### src/rtl/fetch_stage.sv
// ----------------------------------------------------------------------------
// fetch_stage
//
// This is the instruction-fetch stage of the pipelined RISC-V core. It owns
// the fetch PC and sends one instruction-memory request at a time over a
// valid/ready interface. It also fills the IF/ID pipeline register that
// decode reads. The stage follows the hazard unit (stallF/stallD/flushD) and
// the execute-stage redirect (PCsrcE/PCtargetE).
//
// The instruction memory may have variable latency. Only one request is
// ever outstanding. Each response arrives in order and is a single-cycle
// pulse that cannot be back-pressured. When decode is stalled, a one-entry
// skid buffer holds the arriving response. No new request is issued while
// that buffer is occupied, so it can never overflow.
//
// Ports
//   clk, rst_n                    rising-edge clock, async active-low reset
//   stallF, stallD, flushD        hazard-unit controls
//   PCsrcE, PCtargetE             taken branch/jump redirect from execute
//   imem_req_valid/addr/ready     request channel (address is PCF)
//   imem_rsp_valid/data           response channel
//   instrD, PCD, PCplus4D, validD IF/ID register
//   PCF                           current fetch PC
// ----------------------------------------------------------------------------
module fetch_stage #(
  parameter logic [31:0] RESET_PC  = 32'h0000_0000,
  parameter logic [31:0] NOP_INSTR = 32'h0000_0013
) (
  input  logic        clk,
  input  logic        rst_n,
  input  logic        stallF,
  input  logic        stallD,
  input  logic        flushD,
  input  logic        PCsrcE,
  input  logic [31:0] PCtargetE,
  output logic        imem_req_valid,
  output logic [31:0] imem_req_addr,
  input  logic        imem_req_ready,
  input  logic        imem_rsp_valid,
  input  logic [31:0] imem_rsp_data,
  output logic [31:0] instrD,
  output logic [31:0] PCD,
  output logic [31:0] PCplus4D,
  output logic        validD,
  output logic [31:0] PCF
);

  // IDLE: nothing outstanding
  // WAIT: one request outstanding, its response will be used
  // DROP: one request outstanding, its response belongs to a squashed path
  typedef enum logic [1:0] {
    S_IDLE,
    S_WAIT,
    S_DROP
  } state_t;

  state_t      state_q, state_d;
  logic [31:0] pcf_q, pcf_d;
  logic [31:0] pc_inflight_q, pc_inflight_d;

  logic        buf_valid_q, buf_valid_d;
  logic [31:0] buf_instr_q, buf_instr_d;
  logic [31:0] buf_pc_q, buf_pc_d;

  logic [31:0] instr_d_q, instr_d_d;
  logic [31:0] pc_d_q, pc_d_d;
  logic [31:0] pcplus4_d_q, pcplus4_d_d;
  logic        valid_d_q, valid_d_d;

  logic        rsp_kept;
  logic        ifid_open;
  logic        req_valid;
  logic        handshake;

  // --------------------------------------------------------------------------
  // Request issue and handshake
  // --------------------------------------------------------------------------
  always_comb begin
    // A response is kept only when it answers a live (non-squashed) request
    // and no redirect squashes it in the same cycle.
    rsp_kept  = (state_q == S_WAIT) && imem_rsp_valid && !PCsrcE;
    ifid_open = !flushD && !stallD;

    // A back-to-back issue from WAIT is allowed only when the returning
    // response goes straight into IF/ID. That keeps the skid buffer free and
    // guarantees that at most one request is outstanding. The rst_n term
    // keeps the request low for the whole time reset is asserted.
    req_valid = rst_n && !PCsrcE && !stallF && !buf_valid_q &&
                ((state_q == S_IDLE) ||
                 ((state_q == S_WAIT) && imem_rsp_valid && ifid_open));
    handshake = req_valid && imem_req_ready;
  end

  // --------------------------------------------------------------------------
  // FSM next state
  // --------------------------------------------------------------------------
  always_comb begin
    state_d = state_q;
    case (state_q)
      S_IDLE: begin
        if (handshake) state_d = S_WAIT;
      end
      S_WAIT: begin
        if (PCsrcE) begin
          // With no response yet, the stale response must still be drained.
          state_d = imem_rsp_valid ? S_IDLE : S_DROP;
        end else if (imem_rsp_valid) begin
          state_d = handshake ? S_WAIT : S_IDLE;
        end
      end
      S_DROP: begin
        // The squashed response retires the outstanding request, even when
        // another redirect arrives in the same cycle.
        if (imem_rsp_valid) state_d = S_IDLE;
      end
      default: state_d = S_IDLE;
    endcase
  end

  // --------------------------------------------------------------------------
  // PC and in-flight tag
  // --------------------------------------------------------------------------
  always_comb begin
    pcf_d         = pcf_q;
    pc_inflight_d = pc_inflight_q;
    if (PCsrcE) begin
      pcf_d = PCtargetE;
    end else if (handshake) begin
      pcf_d = pcf_q + 32'd4;
    end
    if (handshake) pc_inflight_d = pcf_q;
  end

  // --------------------------------------------------------------------------
  // Skid buffer and IF/ID register
  // --------------------------------------------------------------------------
  always_comb begin
    buf_valid_d = buf_valid_q;
    buf_instr_d = buf_instr_q;
    buf_pc_d    = buf_pc_q;

    instr_d_d   = instr_d_q;
    pc_d_d      = pc_d_q;
    pcplus4_d_d = pcplus4_d_q;
    valid_d_d   = valid_d_q;

    // IF/ID priority: flush, then stall (hold), then buffered instruction,
    // then the kept response, and otherwise a bubble.
    if (flushD) begin
      instr_d_d   = NOP_INSTR;
      pc_d_d      = '0;
      pcplus4_d_d = '0;
      valid_d_d   = 1'b0;
    end else if (!stallD) begin
      if (buf_valid_q) begin
        instr_d_d   = buf_instr_q;
        pc_d_d      = buf_pc_q;
        pcplus4_d_d = buf_pc_q + 32'd4;
        valid_d_d   = 1'b1;
      end else if (rsp_kept) begin
        instr_d_d   = imem_rsp_data;
        pc_d_d      = pc_inflight_q;
        pcplus4_d_d = pc_inflight_q + 32'd4;
        valid_d_d   = 1'b1;
      end else begin
        instr_d_d   = NOP_INSTR;
        pc_d_d      = '0;
        pcplus4_d_d = '0;
        valid_d_d   = 1'b0;
      end
    end

    // A kept response that IF/ID does not take this cycle goes into the
    // skid buffer. A redirect squashes whatever the buffer holds.
    if (PCsrcE) begin
      buf_valid_d = 1'b0;
    end else if (rsp_kept && !(ifid_open && !buf_valid_q)) begin
      buf_valid_d = 1'b1;
      buf_instr_d = imem_rsp_data;
      buf_pc_d    = pc_inflight_q;
    end else if (ifid_open && buf_valid_q) begin
      buf_valid_d = 1'b0;
    end
  end

  // --------------------------------------------------------------------------
  // State registers
  // --------------------------------------------------------------------------
  always_ff @(posedge clk or negedge rst_n) begin
    if (!rst_n) begin
      state_q       <= S_IDLE;
      pcf_q         <= RESET_PC;
      pc_inflight_q <= '0;
      buf_valid_q   <= 1'b0;
      buf_instr_q   <= '0;
      buf_pc_q      <= '0;
      instr_d_q     <= NOP_INSTR;
      pc_d_q        <= '0;
      pcplus4_d_q   <= '0;
      valid_d_q     <= 1'b0;
    end else begin
      state_q       <= state_d;
      pcf_q         <= pcf_d;
      pc_inflight_q <= pc_inflight_d;
      buf_valid_q   <= buf_valid_d;
      buf_instr_q   <= buf_instr_d;
      buf_pc_q      <= buf_pc_d;
      instr_d_q     <= instr_d_d;
      pc_d_q        <= pc_d_d;
      pcplus4_d_q   <= pcplus4_d_d;
      valid_d_q     <= valid_d_d;
    end
  end

  // --------------------------------------------------------------------------
  // Outputs
  // --------------------------------------------------------------------------
  assign imem_req_valid = req_valid;
  assign imem_req_addr  = pcf_q;
  assign PCF            = pcf_q;
  assign instrD         = instr_d_q;
  assign PCD            = pc_d_q;
  assign PCplus4D       = pcplus4_d_q;
  assign validD         = valid_d_q;

endmodule

### config.mk
export PLATFORM = asap7
export DESIGN_NAME = fetch_stage
export DESIGN_NICKNAME = d
export VERILOG_FILES = /design/src/rtl/fetch_stage.sv
export SDC_FILE = /design/constraint.sdc
export NUM_CORES = 1
export LEC_CHECK = 0
export BUFFER_PORTS_ARGS = -buffer_cell BUFx2_ASAP7_75t_R
export CAP_MARGIN = 20
export CORE_MARGIN = 1
export CORE_UTILIZATION = 35
export CORNER = WC
export CTS_BUF_LIST = BUFx4_ASAP7_75t_R
export CTS_CLUSTER_DIAMETER = 25
export CTS_CLUSTER_SIZE = 24
export DETAILED_ROUTE_END_ITERATION = 7
export GPL_TIMING_DRIVEN = 0
export HOLD_SLACK_MARGIN = 5.0
export PLACE_DENSITY = 0.53
export SYNTH_ARGS = -nofsm -noshare
export SYNTH_HDL_FRONTEND = slang
export SYNTH_SLANG_ARGS = --single-unit
### constraint.sdc
# times in ps, capacitances in fF
create_clock -name clk -period 710 [get_ports clk]
set_input_delay 0 -clock clk [delete_from_list [all_inputs] [get_ports clk]]
set_output_delay 0 -clock clk [all_outputs]
set_load 2 [all_outputs]
==> run summary, run 1 <==
Status - finished clean
Period utilization - 91.9%
Skew-Pair Late Insertion Delay - 145 ps
Max-slew headroom - 39.5%
Worst r2r dst - PCF[17]
Starting Density - 35.5%
Cell variety after synth - 45
Max-slew violation count - 0
Vias - 15800
Drt first pass iters - 4
Placed Area - 218 um^2
CTS tree - built
Slew of the pin with the lowest slew margin - 194 ps
Post-route setup slack - 57.6 ps
Max Cap Viol - 0
Sink Count - 226
Synth Warn # - 1
Fin Clk Skew - 16.3 ps
Minimum clock period - 652 ps
Die Ht - 25.0 um
Largest net degree at the start of global routing - 64
CORE AREA - 519 um^2
Avg WL per Cell - 2.38 um
FF+latch count, synth - 226
Seq. cell area - 85.7 um^2
Fmax - 1.53 GHz
Die ar. - 623 um^2
Commonest non-fill, non-tap cell in the layout - BUFx2
DRT iter0 DRCs - 367
Layout Cell Area excl Fill - 247 um^2
DRC viols - 0
Final hold slack - 12.0 ps
Global Route Usage Sum - 10.4%
CTS H-Tree Depth - 1
Final-report setup violation count - 0
# port buffers - 233
HP Start - PCtargetE[19]
XOR/XNOR Fraction of Synth Area - 2.52%
Num CTS Buffers - 13
Final HPWL DP - 3940 um
Worst r2r path cells - 9
First-pass GRT wire length - 8140 um
Area share of fa/ha/maj cells after synthesis - 0%
Worst IR drop on VDD - 0.00107 V
Clk buf depth - 3
# fillers - 2774
Critical Path AT - 763 ps
Seq/Total Area, Yosys - 46.5%
Dpl ws - 56.6 ps
Compound-Gate Fraction of Synth Area - 25.4%
Ports - 234
Die Wd - 25.0 um
Post-CTS Setup Inserts - 0
Ant. Diodes - 0
Crit path capture type - register
Multi-input logic area - 79.0 um^2
RR Startpoint - buf_valid_q
Antenna viol nets, final - 0
Syn Inst Count - 1257
Clk pin slew, worst setup/hold paths - 57 ps
Share of post-route cells with drive strength above 1 - 45.8%
Final net count - 2191
Most used DFF post-synth - DFFASRHQNx1
Commonest cells after routing, fill and taps aside - 736 x BUFx2, 226 x DFFASRHQNx1, 226 x TIEHIx1, 184 x INVx1, 74 x AO21x1
Syn Area/Cell - 0.147 um^2
Worst reg2reg setup slack - 96 ps
Leak - 2610 nW
Worst Path Max Fanout - 63
Worst Hold Depth - 7
Main combinational cell family by area after synthesis - compound AO/OA/AOI/OAI gates
WL final - 5440 um
Startpoint types - primary input
WP data required - 820 ps
RD Place Congestion - 0.597
Vias/cell - 6.90
Simple-Gate Fraction of Synth Area - 14.9%
Core Rows - 84
Hold Path End - PCF[19]
Cell Area, Synth - 184 um^2
RSZ-0062 raised after global routing - false
GRT overflow - 0
Ys async rst share - 100%
Area grow syn2layout - 34.2%
Fin. Hold Viols - 0
Clk root buf - BUFx4
Vias in the first global route - 14400
WS Path Type - primary input to register
Power Density - 3040 nW/um^2
Hold WC Path Type - primary input to register
[routing by layer]
| metal | wire, um | vias up | global-route usage [%] |
|---|---|---|---|
| M1 | - | 5782 | - |
| M2 | 2160 | 8987 | 24.5 |
| M3 | 2710 | 888 | 22.1 |
| M4 | 456 | 121 | 2.34 |
| M5 | 116 | 0 | 1.32 |
| M6 | 0 | 0 | 0 |
| M7 | 0 | - | 0 |
[cell families after synthesis]
logic type             count (synthesis)
AO/OA/AOI/OAI                        381
buffers and inverters                329
AND/OR/NAND/NOR                      291
flip-flops                           226
XOR/XNOR                              29
other                                  1
[worst max-delay path, cell delays in order]
cell     delay (ps)
BUFx2            20
BUFx2            24
BUFx2            23
BUFx2            25
BUFx8            29
BUFx2            25
BUFx8            36
BUFx24           40
BUFx24           69
INVx1            24
OR5x1            86
OR3x1            60
BUFx2            56
BUFx2            70
OR3x1            62
NAND2x1          22
BUFx2            28
[layout make-up]
cell class	instances	share of cell area [%]
Clock buffer	13	0.536
Multi-Input combinational cell	701	31.9
Inverter	185	3.28
Sequential cell	226	34.6
Tap cell	168	1.98
Clock inverter	1	0.0766
Timing Repair Buffer	622	18.9
Tie cell	226	4.00
Buffer	144	4.69
[stage by stage]
step                cells  util [%]  power, W  TNS [ps]
finish               2286      47.6  0.000752         0
global route         2286      47.6  0.000779         0
CTS                  2281      47.6  0.000752         0
detailed placement   1886      41.9  0.000595         0
global placement     1883      41.6  0.000593    -41069
floorplan            1482         -  0.000536         0
[report_power, final]
| part | leakage (nW) | switching (W) | internal [W] |
|---|---|---|---|
| Sequential | 518 | 0.0000441 | 0.000279 |
| Combinational | 2070 | 0.000145 | 0.000162 |
| Clock | 25.3 | 0.0000915 | 0.0000281 |
| Total | 2610 | 0.000280 | 0.000469 |
[cells in the mapped netlist, types with 2 or more instances]
library cell,count,area [um^2]
OA21x2,49,5.00
AO31x2,3,0.700
BUFx4,3,0.306
INVx1,184,8.05
OR4x1,34,3.47
BUFx5,5,0.583
OA31x2,3,0.656
NAND2x1,46,4.02
OR3x1,37,3.24
OAI21x1,18,2.10
BUFx3,7,0.612
BUFx6f,6,0.875
OR2x2,19,1.66
OA33x2,5,0.729
NOR2x1,52,4.55
AND3x1,8,0.700
AO222x2,5,0.875
XOR2x2,11,1.76
XNOR2x2,18,2.89
OR4x2,5,0.583
AOI211x1,3,0.525
OR5x1,15,1.75
DFFASRHQNx1,226,85.7
OA211x2,10,1.17
AO22x1,68,8.92
AO21x1,74,6.47
OA22x2,4,0.583
AOI221x1,2,0.408
AND4x1,7,0.714
BUFx8,2,0.350
NOR3x1,8,1.28
AOI21x1,35,4.08
BUFx2,120,8.75
AO32x1,14,1.63
AO221x1,13,1.90
OAI22x1,72,10.5
AND2x2,52,4.55
AND5x1,6,0.700
AO211x2,2,0.467
[worst max-delay path by stage]
| stage | startpoint | endpoint | slack [ps] | depth (start not counted) |
|---|---|---|---|---|
| after floorplan | pc_inflight_q[14] | PCplus4D[22] | 171 | 8 |
| after global placement | rst_n | PCF[17] | -546 | 8 |
| after detailed placement | rst_n | PCF[17] | 57 | 10 |
| after CTS | buf_valid_q | PCF[17] | 100 | 9 |
| after global routing | rst_n | PCF[17] | 51 | 17 |
| final | rst_n | PCF[17] | 58 | 17 |
[sequential cells by signal, summed over array words and instances, names as in the netlist]
register and flops:
PCD 32, PCF 32, buf_instr_q 32, buf_pc_q 32, instrD 32, pc_inflight_q 32, PCplus4D 30, state_q 2
buf_valid_q 1, validD 1
[timing repair]
action / 4_1_cts / 5_1_grt
endpoints found under the setup margin: 0 / 0
hold endpoints to repair: 297 / 8
hold buffers: 381 / 5
Note: power is estimated with default switching activity, not from simulation.
==> run 2: changes to the inputs <==
--- a/config.mk
+++ b/config.mk
@@ -10,7 +10,6 @@
 export CORE_MARGIN = 1
 export CORE_UTILIZATION = 35
 export CORNER = WC
-export CTS_BUF_LIST = BUFx4_ASAP7_75t_R
 export CTS_CLUSTER_DIAMETER = 25
 export CTS_CLUSTER_SIZE = 24
 export DETAILED_ROUTE_END_ITERATION = 7
==> run summary, run 2 (synthesis results as in run 1) <==
CTS tree - built
Max-slew headroom - 40.4%
Post-route setup slack - 47.0 ps
Power Density - 3380 nW/um^2
Clk root buf - BUFx8
Grt M3 use - 21.2%
Worst Path Max Fanout - 63
Worst-path cell chain - BUFx2, BUFx2, BUFx2, BUFx8, BUFx2, BUFx24, BUFx24, INVx1, OR5x1, OR3x1, BUFx2, BUFx2, OR3x1, NAND2x1, BUFx2
Most used cell, CP - BUFx2
Final net count - 2060
Commonest non-fill, non-tap cell in the layout - BUFx2
Minimum clock period - 663 ps
Layout Cell Area excl Fill - 240 um^2
Vias in the first global route - 13700
Placed Area - 218 um^2
Starting Density - 35.5%
Drt first pass iters - 4
DRT iter0 DRCs - 340
Layer with the highest usage - M2
Die Ht - 25.0 um
Fmax - 1.51 GHz
Slowest CP cell - OR5x1
Commonest cells after routing, fill and taps aside - 606 x BUFx2, 226 x DFFASRHQNx1, 226 x TIEHIx1, 184 x INVx1, 74 x AO21x1
Die ar. - 623 um^2
Area grow syn2layout - 30.2%
Critical Path AT - 743 ps
WS Path Type - primary input to register
Fin. Hold Viols - 0
Antenna viol nets, final - 0
RD Place Congestion - 0.597
Period utilization - 93.4%
DRC viols - 0
Clk buf depth - 3
First-pass GRT wire length - 7880 um
CP peak stage delay - 86 ps
Worst Path Buf+Inv - 11
Clk pin slew, worst setup/hold paths - 25 ps
Status - finished clean
Hold WC Path Type - primary input to register
RSZ-0062 raised after global routing - false
Max-slew violation count - 0
Sink Count - 226
Max Cap Viol - 0
Core Rows - 84
Slew of the pin with the lowest slew margin - 191 ps
Final HPWL DP - 3940 um
Global Route Usage Sum - 10.1%
Worst IR drop on VDD - 0.00147 V
GRT overflow - 0
Num CTS Buffers - 13
Vias/cell - 7.05
Startpoint types - primary input
WP data required - 790 ps
CTS H-Tree Depth - 1
Crit path capture type - register
Avg WL per Cell - 2.46 um
Final-report setup violation count - 0
Largest net degree at the start of global routing - 64
Die Wd - 25.0 um
Wire length on M4 - 442 um
Total power - 0.000812 W
Fin Clk Skew - 11.8 ps
CORE AREA - 519 um^2
Skew-Pair Late Insertion Delay - 117 ps
Critical path's top delay family - buffers and inverters
Leak - 2540 nW
Share of post-route cells with drive strength above 1 - 42.2%
M2 usage - 23.9%
Final hold slack - 9.59 ps
M3 wire len - 2610 um
Vias - 15200
GR Util M4 - 2.42%
# port buffers - 233
Ant. Diodes - 0
WL final - 5300 um
Wire length on M2 - 2110 um
Final core utilization - 46.2%
Ports - 234
Dpl ws - 56.6 ps
## run 2: cell count changes in the layout (fill, tap and decap cells not counted), sizes merged
cell / change
BUF: -131
## run 2: where the power goes
group | switching (W) | internal (W)
combinational | 0.000141 | 0.000154
clock | 0.000101 | 0.0000886
sequential | 0.0000441 | 0.000281
total | 0.000286 | 0.000523
## run 2: cell type report
cell class,instances,area [um^2]
Fill cell,2762,279
Sequential cell,226,85.7
Multi-Input combinational cell,701,79.0
Timing Repair Buffer,491,37.1
Buffer,144,11.6
Tie cell,226,9.89
Inverter,185,8.11
Tap cell,168,4.90
Clock buffer,13,3.73
Clock inverter,1,0.190
## run 2: worst paths after layout
kind,startpoint,end,slack [ps],cells past startpoint
max in group asynchronous,rst_n,pc_inflight_q[1],510,7
min,PCtargetE[28],PCF[28],10,5
max reg2reg,buf_valid_q,PCF[17],106,9
max,rst_n,PCF[17],47,15
min reg2reg,PCplus4D[4],PCplus4D[4],84,1
min in group asynchronous,rst_n,buf_instr_q[22],31,6
## run 2: what timing repair did
item                                   4_1_cts  5_1_grt
setup endpoints to repair                    0        0
endpoints found under the hold margin      280        0
setup buffers                                0        0
hold buffers                               255        0
## run 2: stage by stage
stage / instances / TNS [ps]
2_1_floorplan: 1482 / 0
3_3_place_gp: 1883 / -41069
4_1_cts: 2155 / 0
6_report: 2155 / 0
5_1_grt: 2155 / 0
3_5_place_dp: 1886 / 0
## run 2: worst reg2reg max path, delay by kind of cell (launching register included)
| family | cells | stage delay, ps |
|---|---|---|
| and+or+nand+nor | 4 | 234 |
| buffers and inverters | 5 | 252 |
| DFF | 1 | 82 |
## run 2: routing by layer
metal,vias up,part of all wire (%)
M7,-,0
M5,0,2.4
M3,866,49
M1,5520,-
M6,0,0
M2,8667,40
M4,131,8.3
==> run 3: changes to the inputs <==
--- a/config.mk
+++ b/config.mk
@@ -5,6 +5,7 @@
 export SDC_FILE = /design/constraint.sdc
 export NUM_CORES = 1
 export LEC_CHECK = 0
+export ABC_AREA = 1
 export BUFFER_PORTS_ARGS = -buffer_cell BUFx2_ASAP7_75t_R
 export CAP_MARGIN = 20
 export CORE_MARGIN = 1
@@ -13,6 +14,7 @@
 export CTS_CLUSTER_DIAMETER = 25
 export CTS_CLUSTER_SIZE = 24
 export DETAILED_ROUTE_END_ITERATION = 7
+export GPL_ROUTABILITY_DRIVEN = 0
 export GPL_TIMING_DRIVEN = 0
 export HOLD_SLACK_MARGIN = 5.0
 export PLACE_DENSITY = 0.53
==> run summary, run 3 <==
Status - finished clean
Simple-Gate Fraction of Synth Area - 21.9%
Vias in the first global route - 14000
Avg WL per Cell - 2.24 um
Die Wd - 25.7 um
Vias - 15300
Minimum clock period - 554 ps
Synth Warn # - 1
Most frequent cells after synthesis - 236 x INVx1, 226 x DFFASRHQNx1, 208 x NOR2x1
CTS tree - built
Fin. Hold Viols - 0
Skew-Pair Late Insertion Delay - 117 ps
Core Rows - 87
Cell Area, Synth - 197 um^2
P_sw - 0.000243 W
WS Path Type - primary input to register
Final Non-Filler Cells - 2379
Worst Path Max Fanout - 59
DRT iter0 DRCs - 243
Max Cap Viol - 0
FF+latch count, synth - 226
Synth top area cells - DFFASRHQNx1 43%, NOR2x1 9.2%, NAND2x1 6.3%
M3 wire len - 2610 um
# port buffers - 232
Wire length on M2 - 2240 um
Main combinational cell family by area after synthesis - compound AO/OA/AOI/OAI gates
Largest net degree at the start of global routing - 67
Startpoint types - primary input
WL final - 5330 um
Vias/cell - 6.44
Seq/Total Area, Yosys - 43.4%
Fin Clk Skew - 10.2 ps
Layout Cell Area excl Fill - 253 um^2
Worst IR drop on VDD - 0.00153 V
Area share of fa/ha/maj cells after synthesis - 0%
Commonest non-fill, non-tap cell in the layout - BUFx2
Cell variety after synth - 35
RSZ-0062 raised after global routing - false
Clk root buf - BUFx8
DRC viols - 0
Wire length on M4 - 371 um
Post-CTS Setup Inserts - 0
XOR/XNOR Fraction of Synth Area - 2.28%
Leak - 2630 nW
Area leader, netlist - DFFASRHQNx1
Power Density - 2700 nW/um^2
Synth top area share - 43.4%
# hold bufs at CTS - 259
Max-slew violation count - 0
Die Ht - 25.7 um
Clock share of power - 27.5%
Crit path capture type - register
Commonest cells after routing, fill and taps aside - 585 x BUFx2, 236 x INVx1, 226 x DFFASRHQNx1, 226 x TIEHIx1, 208 x NOR2x1
Starting Density - 35.4%
Placed Area - 231 um^2
Syn Inst Count - 1472
Ys async rst share - 100%
Final HPWL DP - 4150 um
First-pass GRT wire length - 8000 um
Fmax - 1.81 GHz
Num CTS Buffers - 13
WP data required - 790 ps
Power Internal - 0.000440 W
Drt first pass iters - 4
CTS H-Tree Depth - 1
Antenna viol nets, final - 0
CORE AREA - 557 um^2
Most used DFF post-synth - DFFASRHQNx1
Slew of the pin with the lowest slew margin - 183 ps
Final-report setup violation count - 0
Dpl cells - 2106
Clk pin slew, worst setup/hold paths - 25 ps
Seq pwr share - 41.5%
Logic pwr share - 31.0%
Highest Signal Layer - M5
Final net count - 2278
Syn Area/Cell - 0.134 um^2
Period utilization - 78.0%
GRT overflow - 0
Die ar. - 663 um^2
Max-slew headroom - 42.7%
Sw frac - 35.4%
Compound-Gate Fraction of Synth Area - 22.7%
Hold WC Path Type - primary input to register
Share of post-route cells with drive strength above 1 - 35.7%
Top-count cell post-synth - INVx1
Area grow syn2layout - 28.5%
Critical Path AT - 634 ps
Global Route Usage Sum - 9.54%
Sink Count - 226
Ant. Diodes - 0
Ports - 234
Clk buf depth - 3
-- run 3: cell families (layout without fill, tap and decap cells) --
| kind of cell | Yosys count | after routing |
|---|---|---|
| compound gates | 398 | 398 |
| xor+xnor | 28 | 28 |
| buf+inv | 351 | 859 |
| flops | 226 | 226 |
| other cells | 1 | 226 |
| simple gates | 468 | 468 |
-- run 3: power by group through the flow --
stage | Sequential [W] | Combinational (W) | Clock, W
2_1_floorplan | 0.000284 | 0.000140 | 0
3_3_place_gp | 0.000290 | 0.000181 | 0
3_5_place_dp | 0.000289 | 0.000184 | 0
4_1_cts | 0.000285 | 0.000212 | 0.000193
5_1_grt | 0.000287 | 0.000224 | 0.000201
6_report | 0.000285 | 0.000212 | 0.000188
-- run 3: metal layers --
metal	up-vias	global-route usage, %
M1	5901	-
M2	8618	23.1
M3	682	19.8
M4	111	2.05
M5	0	1.45
M6	0	0
M7	-	0
-- run 3: area by class of cell --
cell class,instances,area (um^2)
Clock buffer,13,3.73
Buffer,112,8.54
Timing Repair Buffer,494,37.3
Sequential cell,226,85.7
Clock inverter,1,0.190
Tap cell,174,5.07
Fill cell,2954,303
Inverter,239,10.5
Multi-Input combinational cell,894,92.5
Tie cell,226,9.89
-- run 3: worst paths after layout --
check,slack [ps],from,cells after the start,to
min reg2reg,83,PCplus4D[9],1,PCplus4D[9]
min,10,PCtargetE[18],7,PCF[18]
min in group asynchronous,16,rst_n,6,PCF[25]
max,156,rst_n,16,PCF[13]
max reg2reg,202,pc_inflight_q[2],9,PCplus4D[29]
max in group asynchronous,423,rst_n,8,instrD[4]
-- run 3: through the flow --
| step | setup slack [ps] | hold WS (ps) | total power, W | setup TNS [ps] | util [%] |
|---|---|---|---|---|---|
| 6_report | 156 | 9.69 | 0.000685 | 0 | 45.5 |
| 5_1_grt | 138 | 6.22 | 0.000712 | 0 | 45.5 |
| 4_1_cts | 182 | 5.05 | 0.000689 | 0 | 45.5 |
| 3_5_place_dp | 207 | 22.8 | 0.000473 | 0 | 41.4 |
| 3_3_place_gp | -434 | 31.5 | 0.000471 | -35332 | 41.2 |
| 2_1_floorplan | 269 | -42.8 | 0.000424 | 0 | - |
-- run 3: worst max-delay path, stage by stage --
cell and delay [ps]:
BUFx2 23, BUFx2 27, BUFx2 28, BUFx8 35
BUFx2 29, BUFx8 60, BUFx24 67, AND4x1 51
AND2x4 35, NAND2x2 44, NAND2x2 35, INVx1 54
AOI22x1 28, BUFx2 36, NAND2x1 14, BUFx2 27
